===== src/rtl/cfa_pkg.sv =====
// rtl/cfa_pkg.sv - shared types and constants for the CFA raster generator
package cfa_pkg;

    typedef enum logic {
        IDLE = 1'b0,
        RUN  = 1'b1
    } raster_state_t;

    localparam logic [1:0] CFA_R  = 2'b00;
    localparam logic [1:0] CFA_GR = 2'b01;
    localparam logic [1:0] CFA_GB = 2'b10;
    localparam logic [1:0] CFA_B  = 2'b11;

    localparam int CFA_IMG_W  = 512;
    localparam int CFA_IMG_H  = 256;
    localparam int CFA_ADDR_W = 17;

endpackage


===== src/rtl/cfa_raster_gen_if.sv =====
// rtl/cfa_raster_gen_if.sv - control and beat signals of the CFA raster generator
interface cfa_raster_if
    import cfa_pkg::*;
#(
    parameter int ADDR_W = CFA_ADDR_W,
    parameter int X_W    = $clog2(CFA_IMG_W),
    parameter int Y_W    = $clog2(CFA_IMG_H)
);
    logic              start;
    logic              cont;
    logic              abort;
    logic [ADDR_W-1:0] base_addr;
    logic              en;
    logic              valid;
    logic [ADDR_W-1:0] address;
    logic [X_W-1:0]    x;
    logic [Y_W-1:0]    y;
    logic [1:0]        cfa_phase;
    logic              sof;
    logic              eol;
    logic              eof;
    logic              busy;
    logic              done;

    // master is the generator issuing beats; slave is the frame-buffer/demosaic side
    modport master (
        input  start, cont, abort, base_addr, en,
        output valid, address, x, y, cfa_phase, sof, eol, eof, busy, done
    );

    modport slave (
        output start, cont, abort, base_addr, en,
        input  valid, address, x, y, cfa_phase, sof, eol, eof, busy, done
    );

endinterface


===== src/rtl/cfa_wrap_cnt.sv =====
// rtl/cfa_wrap_cnt.sv - wrapping counter with enable, synchronous clear-load and terminal count
module cfa_wrap_cnt #(
    parameter int W   = 9,
    parameter int MAX = 511
) (
    input  logic         clk,
    input  logic         rst_n,
    input  logic         en_i,
    input  logic         load_i,
    output logic [W-1:0] cnt_o,
    output logic         tc_o
);
    localparam logic [W-1:0] LAST = W'(MAX);

    logic [W-1:0] cnt_q;
    logic [W-1:0] cnt_d;

    always_comb begin
        cnt_d = cnt_q;
        if (load_i) begin
            cnt_d = '0;
        end else if (en_i) begin
            cnt_d = (cnt_q == LAST) ? '0 : cnt_q + W'(1);
        end
    end

    always_ff @(posedge clk or negedge rst_n) begin
        if (!rst_n) begin
            cnt_q <= '0;
        end else begin
            cnt_q <= cnt_d;
        end
    end

    assign cnt_o = cnt_q;
    assign tc_o  = (cnt_q == LAST);

endmodule


===== src/rtl/cfa_raster_gen.sv =====
// rtl/cfa_raster_gen.sv - raster address generator walking an IMG_W x IMG_H frame with Bayer tags
module cfa_raster_gen
    import cfa_pkg::*;
#(
    parameter int IMG_W  = CFA_IMG_W,
    parameter int IMG_H  = CFA_IMG_H,
    parameter int ADDR_W = CFA_ADDR_W,
    parameter int X_W    = $clog2(IMG_W),
    parameter int Y_W    = $clog2(IMG_H)
) (
    input  logic          clk,
    input  logic          rst,
    cfa_raster_if.master  bus
);
    raster_state_t     state_q;
    logic              valid_q;
    logic              busy_q;
    logic              done_q;
    logic [ADDR_W-1:0] addr_q;
    logic [ADDR_W-1:0] base_q;

    logic [X_W-1:0] x_q;
    logic [Y_W-1:0] y_q;
    logic           x_tc;
    logic           y_tc;
    logic           accept;
    logic           last_beat;
    logic           start_ok;

    assign accept    = valid_q && bus.en;
    assign last_beat = accept && x_tc && y_tc;
    assign start_ok  = (state_q == IDLE) && bus.start && !bus.abort;

    // both counters wrap to (0,0) on their own after the last pixel, so a
    // continuous-mode reload needs no explicit clear
    cfa_wrap_cnt #(.W(X_W), .MAX(IMG_W - 1)) u_x_cnt (
        .clk    (clk),
        .rst_n  (rst),
        .en_i   (accept),
        .load_i (start_ok),
        .cnt_o  (x_q),
        .tc_o   (x_tc)
    );

    cfa_wrap_cnt #(.W(Y_W), .MAX(IMG_H - 1)) u_y_cnt (
        .clk    (clk),
        .rst_n  (rst),
        .en_i   (accept && x_tc),
        .load_i (start_ok),
        .cnt_o  (y_q),
        .tc_o   (y_tc)
    );

    always_ff @(posedge clk or negedge rst) begin
        if (!rst) begin
            state_q <= IDLE;
            valid_q <= 1'b0;
            busy_q  <= 1'b0;
            done_q  <= 1'b0;
            addr_q  <= '0;
            base_q  <= '0;
        end else begin
            done_q <= 1'b0;
            if (bus.abort) begin
                state_q <= IDLE;
                valid_q <= 1'b0;
                busy_q  <= 1'b0;
            end else begin
                case (state_q)
                    IDLE: begin
                        if (bus.start) begin
                            state_q <= RUN;
                            valid_q <= 1'b1;
                            busy_q  <= 1'b1;
                            base_q  <= bus.base_addr;
                            addr_q  <= bus.base_addr;
                        end
                    end
                    RUN: begin
                        if (last_beat) begin
                            done_q <= 1'b1;
                            if (bus.cont) begin
                                addr_q <= base_q;
                            end else begin
                                state_q <= IDLE;
                                valid_q <= 1'b0;
                                busy_q  <= 1'b0;
                            end
                        end else if (accept) begin
                            addr_q <= addr_q + ADDR_W'(1);
                        end
                    end
                    default: state_q <= IDLE;
                endcase
            end
        end
    end

    assign bus.valid     = valid_q;
    assign bus.address   = addr_q;
    assign bus.x         = x_q;
    assign bus.y         = y_q;
    assign bus.busy      = busy_q;
    assign bus.done      = done_q;
    // markers are gated by valid so they read 0 whenever no beat is presented
    assign bus.sof       = valid_q && (x_q == '0) && (y_q == '0);
    assign bus.eol       = valid_q && x_tc;
    assign bus.eof       = valid_q && x_tc && y_tc;
    assign bus.cfa_phase = valid_q ? {y_q[0], x_q[0]} : CFA_R;

endmodule


===== src/flat_wrapper.sv =====
// flat-port wrapper written by rule: the top's interface ports become plain ports
module cfa_raster_gen_flat import cfa_pkg::*;
#(
    parameter int IMG_W  = CFA_IMG_W,
    parameter int IMG_H  = CFA_IMG_H,
    parameter int ADDR_W = CFA_ADDR_W,
    parameter int X_W    = $clog2(IMG_W),
    parameter int Y_W    = $clog2(IMG_H)
)
  (clk, rst, bus_start, bus_cont, bus_abort, bus_base_addr, bus_en, bus_valid, bus_address, bus_x, bus_y, bus_cfa_phase, bus_sof, bus_eol, bus_eof, bus_busy, bus_done);
  cfa_raster_if #(.ADDR_W(ADDR_W), .X_W(X_W), .Y_W(Y_W)) bus_i ();
  input  logic clk;
  input  logic rst;
  input wire logic [$bits(bus_i.start)-1:0] bus_start;
  input wire logic [$bits(bus_i.cont)-1:0] bus_cont;
  input wire logic [$bits(bus_i.abort)-1:0] bus_abort;
  input wire logic [$bits(bus_i.base_addr)-1:0] bus_base_addr;
  input wire logic [$bits(bus_i.en)-1:0] bus_en;
  output wire logic [$bits(bus_i.valid)-1:0] bus_valid;
  output wire logic [$bits(bus_i.address)-1:0] bus_address;
  output wire logic [$bits(bus_i.x)-1:0] bus_x;
  output wire logic [$bits(bus_i.y)-1:0] bus_y;
  output wire logic [$bits(bus_i.cfa_phase)-1:0] bus_cfa_phase;
  output wire logic [$bits(bus_i.sof)-1:0] bus_sof;
  output wire logic [$bits(bus_i.eol)-1:0] bus_eol;
  output wire logic [$bits(bus_i.eof)-1:0] bus_eof;
  output wire logic [$bits(bus_i.busy)-1:0] bus_busy;
  output wire logic [$bits(bus_i.done)-1:0] bus_done;
  assign bus_i.start = bus_start;
  assign bus_i.cont = bus_cont;
  assign bus_i.abort = bus_abort;
  assign bus_i.base_addr = bus_base_addr;
  assign bus_i.en = bus_en;
  assign bus_valid = bus_i.valid;
  assign bus_address = bus_i.address;
  assign bus_x = bus_i.x;
  assign bus_y = bus_i.y;
  assign bus_cfa_phase = bus_i.cfa_phase;
  assign bus_sof = bus_i.sof;
  assign bus_eol = bus_i.eol;
  assign bus_eof = bus_i.eof;
  assign bus_busy = bus_i.busy;
  assign bus_done = bus_i.done;
  cfa_raster_gen #(.IMG_W(IMG_W), .IMG_H(IMG_H), .ADDR_W(ADDR_W), .X_W(X_W), .Y_W(Y_W)) u_core (.clk(clk), .rst(rst), .bus(bus_i));
endmodule

===== config.mk =====
export PLATFORM = asap7
export DESIGN_NAME = cfa_raster_gen_flat
export DESIGN_NICKNAME = d
export VERILOG_FILES = /design/src/rtl/cfa_pkg.sv /design/src/rtl/cfa_raster_gen_if.sv /design/src/rtl/cfa_wrap_cnt.sv /design/src/rtl/cfa_raster_gen.sv /design/src/flat_wrapper.sv
export SDC_FILE = /design/constraint.sdc
export NUM_CORES = 1
export LEC_CHECK = 0
export BUFFER_PORTS_ARGS = -buffer_cell BUFx2_ASAP7_75t_R
export CAP_MARGIN = 20
export CORE_UTILIZATION = 57
export CORNER = TC
export DETAILED_ROUTE_END_ITERATION = 8
export GPL_TIMING_DRIVEN = 0
export PLACE_DENSITY_LB_ADDON = 0.2
export SLEW_MARGIN = 5
export SYNTH_ARGS = -nofsm -noshare
export SYNTH_HDL_FRONTEND = slang
export SYNTH_HIERARCHICAL = 1
export SYNTH_MINIMUM_KEEP_SIZE = 0
export SYNTH_SLANG_ARGS = --single-unit
export TNS_END_PERCENT = 100

===== constraint.sdc =====
# times in ps, capacitances in fF
create_clock -name clk -period 492 [get_ports clk]
set_clock_uncertainty 10 [all_clocks]
set_input_delay 24.6 -clock clk [delete_from_list [all_inputs] [get_ports clk]]
set_output_delay 24.6 -clock clk [all_outputs]
set_load 0.5 [all_outputs]

==> results of run 1 <==
-- worst max-delay path by stage --
stage                                 start                     to  cells after the start
floorplan           u_core/u_x_cnt/cnt_o[0]  u_core/bus.address[7]                     10
global placement    u_core/u_x_cnt/cnt_o[0]  u_core/bus.address[7]                     10
detailed placement  u_core/u_x_cnt/cnt_o[0]  u_core/bus.address[7]                     10
CTS                 u_core/u_x_cnt/cnt_o[0]  u_core/bus.address[1]                      9
global route        u_core/u_x_cnt/cnt_o[0]  u_core/bus.address[7]                     10
finish              u_core/u_x_cnt/cnt_o[0]  u_core/bus.address[7]                     10
-- sequential cells by signal, summed over array words and instances (netlist names) --
name                  flops
u_core/bus.address       17
u_core/u_y_cnt/cnt_o      8
u_core/bus.done           1
u_core/base_q            17
u_core/bus.busy           1
u_core/u_x_cnt/cnt_o      9
u_core/state_q            1
-- synth_stat cells, types with 3 or more instances --
master       instances  area (um^2)
OA211x2             10        1.166
BUFx2               14        1.021
AO22x1               3       0.3937
XNOR2x2              3       0.4811
OAI22x1              3       0.4374
AO21x1              32        2.799
BUFx3                5       0.4374
BUFx6f               3       0.4374
OR4x1               14        1.429
OR3x1               19        1.662
AO31x2               3       0.6998
OAI21x1              6       0.6998
AND5x1               4       0.4666
NOR3x1               6       0.9623
AO221x1              7        1.021
NOR2x1              31        2.712
AOI21x1              5       0.5832
DFFASRHQNx1         54        20.47
AND3x1              13        1.137
OR2x2                7       0.6124
NAND2x1             15        1.312
OR5x1                7       0.8165
AND2x2               9       0.7873
OA21x2              13        1.327
INVx1               57        2.493
OA31x2               4       0.8748
TIEHIx1              3       0.1312
-- worst min-delay path, stage by stage --
cell and delay (ps):
BUFx2 15, BUFx2 18, BUFx2 18, AO21x1 19
-- cell type report --
type / count / share of cell area
multi-input combinational: 229 / 0.3951
sequential: 54 / 0.3294
timing repair buffer: 103 / 0.1208
inverter: 58 / 0.04106
tie: 54 / 0.03801
tap: 68 / 0.03191
buffer: 22 / 0.03050
clock buffer: 8 / 0.01314
-- metrics by stage --
step	setup WS [ps]	total power [W]	std cells	util	hold WS, ps
floorplan	101.0	0.0002142	417	-	-6.563
global placement	68.72	0.0002426	549	0.6859	40.77
detailed placement	65.82	0.0002442	549	0.6859	40.69
CTS	58.99	0.0003139	595	0.7279	1.726
global route	44.68	0.0003242	596	0.7288	0.3948
finish	54.53	0.0003138	596	0.7288	2.975
-- layout by cell type, fill, tap and decap left out, types with 2 or more instances in the layout --
cell / instances
TIEHIx1: 54
AND2x2: 9
AND4x1: 2
OA22x2: 2
NOR3x1: 6
OR4x1: 14
AND5x1: 4
BUFx6f: 3
BUFx2: 123
AO21x1: 32
OR2x2: 7
AO221x1: 7
OR3x1: 19
AO22x1: 3
XNOR2x2: 3
BUFx3: 5
OAI22x1: 3
OA31x2: 4
AOI21x1: 5
AO32x1: 2
AND3x1: 13
NOR2x1: 31
DFFASRHQNx1: 54
INVx1: 57
OA21x2: 13
AOI22x1: 2
AO31x2: 3
OR5x1: 7
OA211x2: 10
NAND2x1: 15
OAI21x1: 6
-- kinds of logic (layout without fill, tap and decap cells) --
group / Yosys count / after routing
AO/OA/AOI/OAI: 97 / 97
XOR/XNOR: 4 / 4
buffers and inverters: 80 / 191
flip-flops: 54 / 54
other: 3 / 54
AND/OR/NAND/NOR: 128 / 128
-- where the power goes --
group	internal [W]	switching (W)
Clock	0.0000277	0.0000393
Sequential	0.000122	0.0000215
Combinational	0.0000546	0.0000489
Total	0.000204	0.000110
-- per-layer routing --
metal	vias up	track usage
M7	-	0
M6	0	0
M5	0	0.02965
M4	48	0.03437
M3	310	0.2315
M2	2231	0.2285
M1	1541	-
==> results.toml, run 1 <==
[detailed_routing]
vias = 4130
drc_errors = 0
wl_m3_um = 569
dr.pass1.iters = 4
wl_m4_um = 134
drt-total-wl_mm = 1.109
routedWlPerCell_um = 1.861
antenna_left = 0
vias_per_cell = 6.930
wl_m2_um = 359
drt_iter0_drc = 126
highest_layer = "M5"

[clock_network]
cts_root_buffer = "BUFx2"
cts-resized-gates = 0
cts_sinks = 54
clockBufferDepth = 2
clkTransAtPathRegs_ps = 46
cts_buffers = 5
cts_htree_levels = 2
cts_tree = "built"
cts_post_setup_buffers_inserted = 0
cts_hold_buf = 38
clk_latency_ps = 59

[critical_path]
worstPathArrival_ps = 466
crit_family = "buffers and inverters"
r2r-start = "u_core/u_x_cnt/cnt_o[0]"
critPathBufInv = 4
r2r_end = "u_core/bus.address[7]"
path_max_fanout = 10
slowest_delay_ps = 90
crit_type = "reg2reg"
required_ps = 520
crit_path_start_kind = "flop"
crit_slowest_cell = "DFFASRHQNx1"
reg2regPathDepth = 10
crit_top_cell = "BUFx2"
r2r_setup_slack_ps = 55
path_cells = "OR4x1 -> BUFx6f -> OR3x1 -> INVx1 -> AND4x1 -> AO221x1 -> BUFx2 -> BUFx2 -> AOI21x1 -> OAI22x1"
critPathCaptureType = "flop"

[grt]
grt_usage = 0.1076
grt-ovfl-total = 0
first_global_vias = 3825
grt_max_degree = 55
grt_first_pass_wirelength_mm = 1.769

[finish]
area_growth_pct = 25.28
design_area_um2 = 62.14
register_area_um2 = 20.47
drive_above_1_share = 0.3598
multi_input_area_um2 = 24.55
final_nets = 550
n_antenna_cell = 0
n_fill_cell = 482

[logic_synthesis]
synth_fa_ha_area_frac = 0
async_flop_share = 1.000
synth_area_per_cell_um2 = 0.1355
synthSimpleGateAreaFrac = 0.2463
yosysWarnings = 35
ys_seq_area_frac = 0.4127
synth_compound_area_frac = 0.2357
synth.cell_area_um2 = 49.60
synth-xor-area-share = 0.01293
syn-instance-count = 366
yosys_most_used_dff = "DFFASRHQNx1"
synth_comb_area_leader = "simple AND/OR/NAND/NOR gates"
synth_cell_type_count = 39
ys_ff_latch = 54

[worst_hold_path]
hold_path_startpoint = "bus_base_addr[12]"
hold_depth = 4
hold_end = "u_core/base_q[12]"
hp-class = "in2reg"

[run_status]
status = "finished clean"

[floorplan]
die_y_um = 11.33
die_w_um = 11.33
dieArea_um2 = 128.3
core_area_um2 = 85.26
rows = 34
initial_core_util = 0.5817
io-pin-count = 65

[power]
powerDensity_nw_per_um2 = 5051
total_leakage_power_nw = 43.49
ir_drop_mv = 1.934

[sta]
slew_viol_final = 0
period_minus_slack_ps = 437.5
fmax_mhz = 2286
rsz0062_at_grt = "false"
tightestPinTransition_ps = 244.3
finalSetupViolations = 0
fin_tns_setup_ps = 0
post-route-period-util = 0.8892
hold_viol = 0
relSlewSlack = 0.2366

[placed_design]
port_buffers = 64
hpwl_um = 794
placed_cell_area_um2 = 58.48
routabilityCongestion = 0.5947

[run]
max_cap_viol_count = 0
(Power assumes the default switching activity.)
==> inputs of run 2 (changes only) <==
Settings changed: CORE_UTILIZATION 57 to 48.
==> results.toml, run 2 (synthesis results as in run 1) <==
[placed_design]
port_buffers = 64
dp_slack_ps = 67.63
hpwl_um = 814.5
routabilityCongestion = 0.5660

[detailed_routing]
routedWlPerCell_um = 1.894
drc_errors = 0
drt_iter0_drc = 85
drt-total-wl_mm = 1.167
vias = 4188
vias_per_cell = 6.799
dr.pass1.iters = 4
antenna_left = 0

[critical_path]
crit_type = "reg2reg"
crit_slowest_cell = "DFFASRHQNx1"
worstPathArrival_ps = 464
crit_path_start_kind = "flop"
slowest_delay_ps = 89
critPathCaptureType = "flop"
path_cells = "OR4x1 -> BUFx6f -> OR3x1 -> INVx1 -> AND4x1 -> AO221x1 -> BUFx2 -> BUFx2 -> AOI21x1 -> OAI22x1"
required_ps = 522
crit_top_cell = "BUFx2"
path_max_fanout = 10

[clock_network]
cts_tree = "built"
cts_sinks = 54
cts_buffers = 5
cts-resized-gates = 0
clockBufferDepth = 2
clkTransAtPathRegs_ps = 48
cts_htree_levels = 2
cts_root_buffer = "BUFx2"
clk_latency_ps = 60
cts_hold_buf = 39
cts_post_setup_buffers_inserted = 0

[sta]
hold_viol = 0
fin_tns_setup_ps = 0
slew_viol_final = 0
finalSetupViolations = 0
rsz0062_at_grt = "false"
tightestPinTransition_ps = 256.8
post-route-period-util = 0.8830
period_minus_slack_ps = 434.4
fmax_mhz = 2302
fin_ws_ps = 57.56
relSlewSlack = 0.1975

[run]
max_cap_viol_count = 0

[grt]
grtUsagem4 = 0.02795
grt_usage = 0.09601
grtUsagem3 = 0.2023
grt-ovfl-total = 0
grt_util_m2 = 0.2177
grt_first_pass_wirelength_mm = 1.858
first_global_vias = 3850
grt_max_degree = 55
busiest_layer = "M2"

[worst_hold_path]
hp-class = "in2reg"

[power]
total_leakage_power_nw = 44.54
powerDensity_nw_per_um2 = 5062
ir_drop_mv = 2.275

[finish]
n_antenna_cell = 0
n_fill_cell = 580
final_common_cell = "BUFx2"
area_growth_pct = 27.84
drive_above_1_share = 0.3764
final_cell_mix = "BUFx2, INVx1, DFFASRHQNx1, TIEHIx1, AO21x1"
final_nets = 564

[floorplan]
initial_core_util = 0.4917
dieArea_um2 = 148.0
die_w_um = 12.17
die_y_um = 12.17
io-pin-count = 65
core_area_um2 = 100.9
rows = 37

[run_status]
status = "finished clean"
-- run 2: layout make-up --
| class | count | area [um^2] | area share |
|---|---|---|---|
| clock buffer | 8 | 0.8894 | 0.01403 |
| inverter | 58 | 2.552 | 0.04024 |
| tie | 54 | 2.362 | 0.03725 |
| sequential | 54 | 20.47 | 0.3228 |
| multi-input combinational | 229 | 24.55 | 0.3872 |
| timing repair buffer | 117 | 8.529 | 0.1345 |
| buffer | 22 | 1.895 | 0.02989 |
| tap | 74 | 2.158 | 0.03403 |
-- run 2: stage by stage --
step                  util  instance area [um^2]  instances  total power, W  hold slack, ps
floorplan                -                 51.83        417       0.0002142          -6.563
global placement    0.5814                 58.66        555       0.0002433           39.49
detailed placement  0.5814                 58.66        555       0.0002449           38.71
CTS                 0.6184                 62.39        602       0.0003197          0.3503
global route        0.6286                 63.41        616       0.0003332         0.08126
finish              0.6286                 63.41        616       0.0003210           2.722
-- run 2: path summary, 6_finish.rpt --
path / to / depth (start not counted) / startpoint / slack [ps]
max in group asynchronous: u_core/u_x_cnt/cnt_o[0] / 2 / rst / 408
hold reg to reg: u_core/bus.address[7] / 1 / u_core/bus.address[7] / 54
hold / removal: u_core/base_q[0] / 4 / bus_base_addr[0] / 3
min in group asynchronous: u_core/u_y_cnt/cnt_o[0] / 2 / rst / 5
setup reg to reg: u_core/bus.address[7] / 10 / u_core/u_x_cnt/cnt_o[0] / 58
setup / recovery: u_core/bus.address[7] / 10 / u_core/u_x_cnt/cnt_o[0] / 58
-- run 2: worst max-delay path: cells and delay by family (launching register included) --
family | cells | cell delay (ps)
flops | 1 | 89
simple gates | 3 | 122
buf+inv | 4 | 125
compound gates | 3 | 63
-- run 2: layer usage --
metal	share of wire	routed length [um]
M2	0.37	432
M3	0.51	592
M4	0.10	119
M5	0.020	23
M6	0	0
M7	0	0
-- run 2: power by group --
part	internal [W]	switching, W
combinational	0.0000560	0.0000494
clock	0.0000308	0.0000414
sequential	0.000122	0.0000215
total	0.000209	0.000112
==> inputs of run 3 (changes only) <==
==> constraint.sdc (replaced) <==
# times in ps, capacitances in fF
create_clock -name clk -period 492 [get_ports clk]
set_clock_uncertainty 10 [all_clocks]
set_input_delay 49.2 -clock clk [delete_from_list [all_inputs] [get_ports clk]]
set_output_delay 49.2 -clock clk [all_outputs]
set_load 0.5 [all_outputs]
==> results.toml, run 3 (synthesis results as in run 1) <==
[run_status]
status = "finished clean"

[finish]
area_growth_pct = 22.55
design_area_um2 = 60.78
final_common_cell = "BUFx2"
final_cell_mix = "BUFx2, INVx1, DFFASRHQNx1, TIEHIx1, AO21x1"
layoutNonFillerInstCount = 580
n_antenna_cell = 0
final_nets = 528
drive_above_1_share = 0.3320

[critical_path]
startpoint = "u_core/u_x_cnt/cnt_o[0]"
crit_type = "reg2reg"
r2r-start = "u_core/u_x_cnt/cnt_o[0]"
crit_path_start_kind = "flop"
required_ps = 522
worstPathArrival_ps = 463
path_max_fanout = 10
critPathCaptureType = "flop"

[sta]
finalSetupViolations = 0
relSlewSlack = 0.1842
post-route-period-util = 0.8803
tightestPinTransition_ps = 261.1
fmax_mhz = 2309
slew_viol_final = 0
rsz0062_at_grt = "false"
hold_viol = 0
period_minus_slack_ps = 433.1
fin_tns_setup_ps = 0

[floorplan]
io-pin-count = 65
dieArea_um2 = 148.0
initial_core_util = 0.4917
rows = 37
die_w_um = 12.17
core_area_um2 = 100.9
die_y_um = 12.17

[detailed_routing]
wl_m4_um = 118
drt_iter0_drc = 118
drt-total-wl_mm = 1.130
antenna_left = 0
drc_errors = 0
vias = 4011
wl_m2_um = 420
dr.pass1.iters = 3
wl_m3_um = 564
vias_per_cell = 6.916
routedWlPerCell_um = 1.948

[power]
powerDensity_nw_per_um2 = 5198
ir_drop_mv = 2.111
total_leakage_power_nw = 42.07

[clock_network]
cts_buffers = 5
cts_post_setup_buffers_inserted = 0
clk_latency_ps = 60
cts_root_buffer = "BUFx2"
cts_sinks = 54
clockBufferDepth = 2
clkTransAtPathRegs_ps = 48
cts_hold_buf = 17
cts-resized-gates = 0
cts_htree_levels = 2
cts_tree = "built"

[grt]
grt_usage = 0.09383
first_global_vias = 3716
grt_max_degree = 55
grt-ovfl-total = 0
grt_first_pass_wirelength_mm = 1.810

[placed_design]
routabilityCongestion = 0.5660
port_buffers = 64
placed_cells = 555
hpwl_um = 814.5
placed_cell_area_um2 = 58.66

[run]
max_cap_viol_count = 0

[worst_hold_path]
hp-class = "in2reg"
hold_path_startpoint = "bus_abort"
## run 3: layout make-up
cell class / instances / area (um^2)
clock buffers: 8 / 0.8894
flip-flops and latches: 54 / 20.47
tie cells: 54 / 2.362
plain buffers: 22 / 1.895
multi-input cells: 229 / 24.55
fillers: 587 / 40.10
inverters: 58 / 2.552
well taps: 74 / 2.158
repair buffers: 81 / 5.905
## run 3: metal layers
metal	track usage	share of wire	up-vias
M4	0.02795	0.10	31
M2	0.2140	0.37	2222
M1	-	-	1497
M7	0	0	-
M5	0.01973	0.024	0
M6	0	0	0
M3	0.1960	0.50	261
## run 3: path summary, 6_finish.rpt
path,to,slack (ps),depth (start not counted)
worst max-delay path,u_core/bus.address[7],59,10
worst min-delay path,u_core/bus.busy,6,3
worst max register to register,u_core/bus.address[7],59,10
worst min register to register,u_core/bus.address[7],54,1
max in group asynchronous,u_core/u_x_cnt/cnt_o[0],398,1
min in group asynchronous,u_core/u_y_cnt/cnt_o[0],14,1
## run 3: stage by stage
stage | setup slack (ps) | utilization | power, W | hold slack, ps
finish | 58.88 | 0.6025 | 0.0003159 | 6.435
detailed placement | 67.63 | 0.5814 | 0.0002449 | 54.69
global route | 46.00 | 0.6025 | 0.0003280 | 3.072
floorplan | 101.0 | - | 0.0002142 | 18.04
CTS | 60.41 | 0.6025 | 0.0003167 | 5.303
global placement | 68.42 | 0.5814 | 0.0002433 | 54.23
## run 3: report_power, final
| part | internal, W | switching (W) | total [W] | leakage [nW] |
|---|---|---|---|---|
| Sequential | 0.000122 | 0.0000215 | 0.000143 | 8.88 |
| Combinational | 0.0000524 | 0.0000479 | 0.000100 | 32.1 |
| Clock | 0.0000308 | 0.0000415 | 0.0000724 | 1.06 |
| Total | 0.000205 | 0.000111 | 0.000316 | 42.1 |
## run 3: critical path, stage by stage (launching register included)
cell         delay [ps]
DFFASRHQNx1          89
OR4x1                47
BUFx6f               24
OR3x1                32
INVx1                21
AND4x1               43
AO221x1              30
BUFx2                33
BUFx2                46
AOI21x1              18
OAI22x1              16
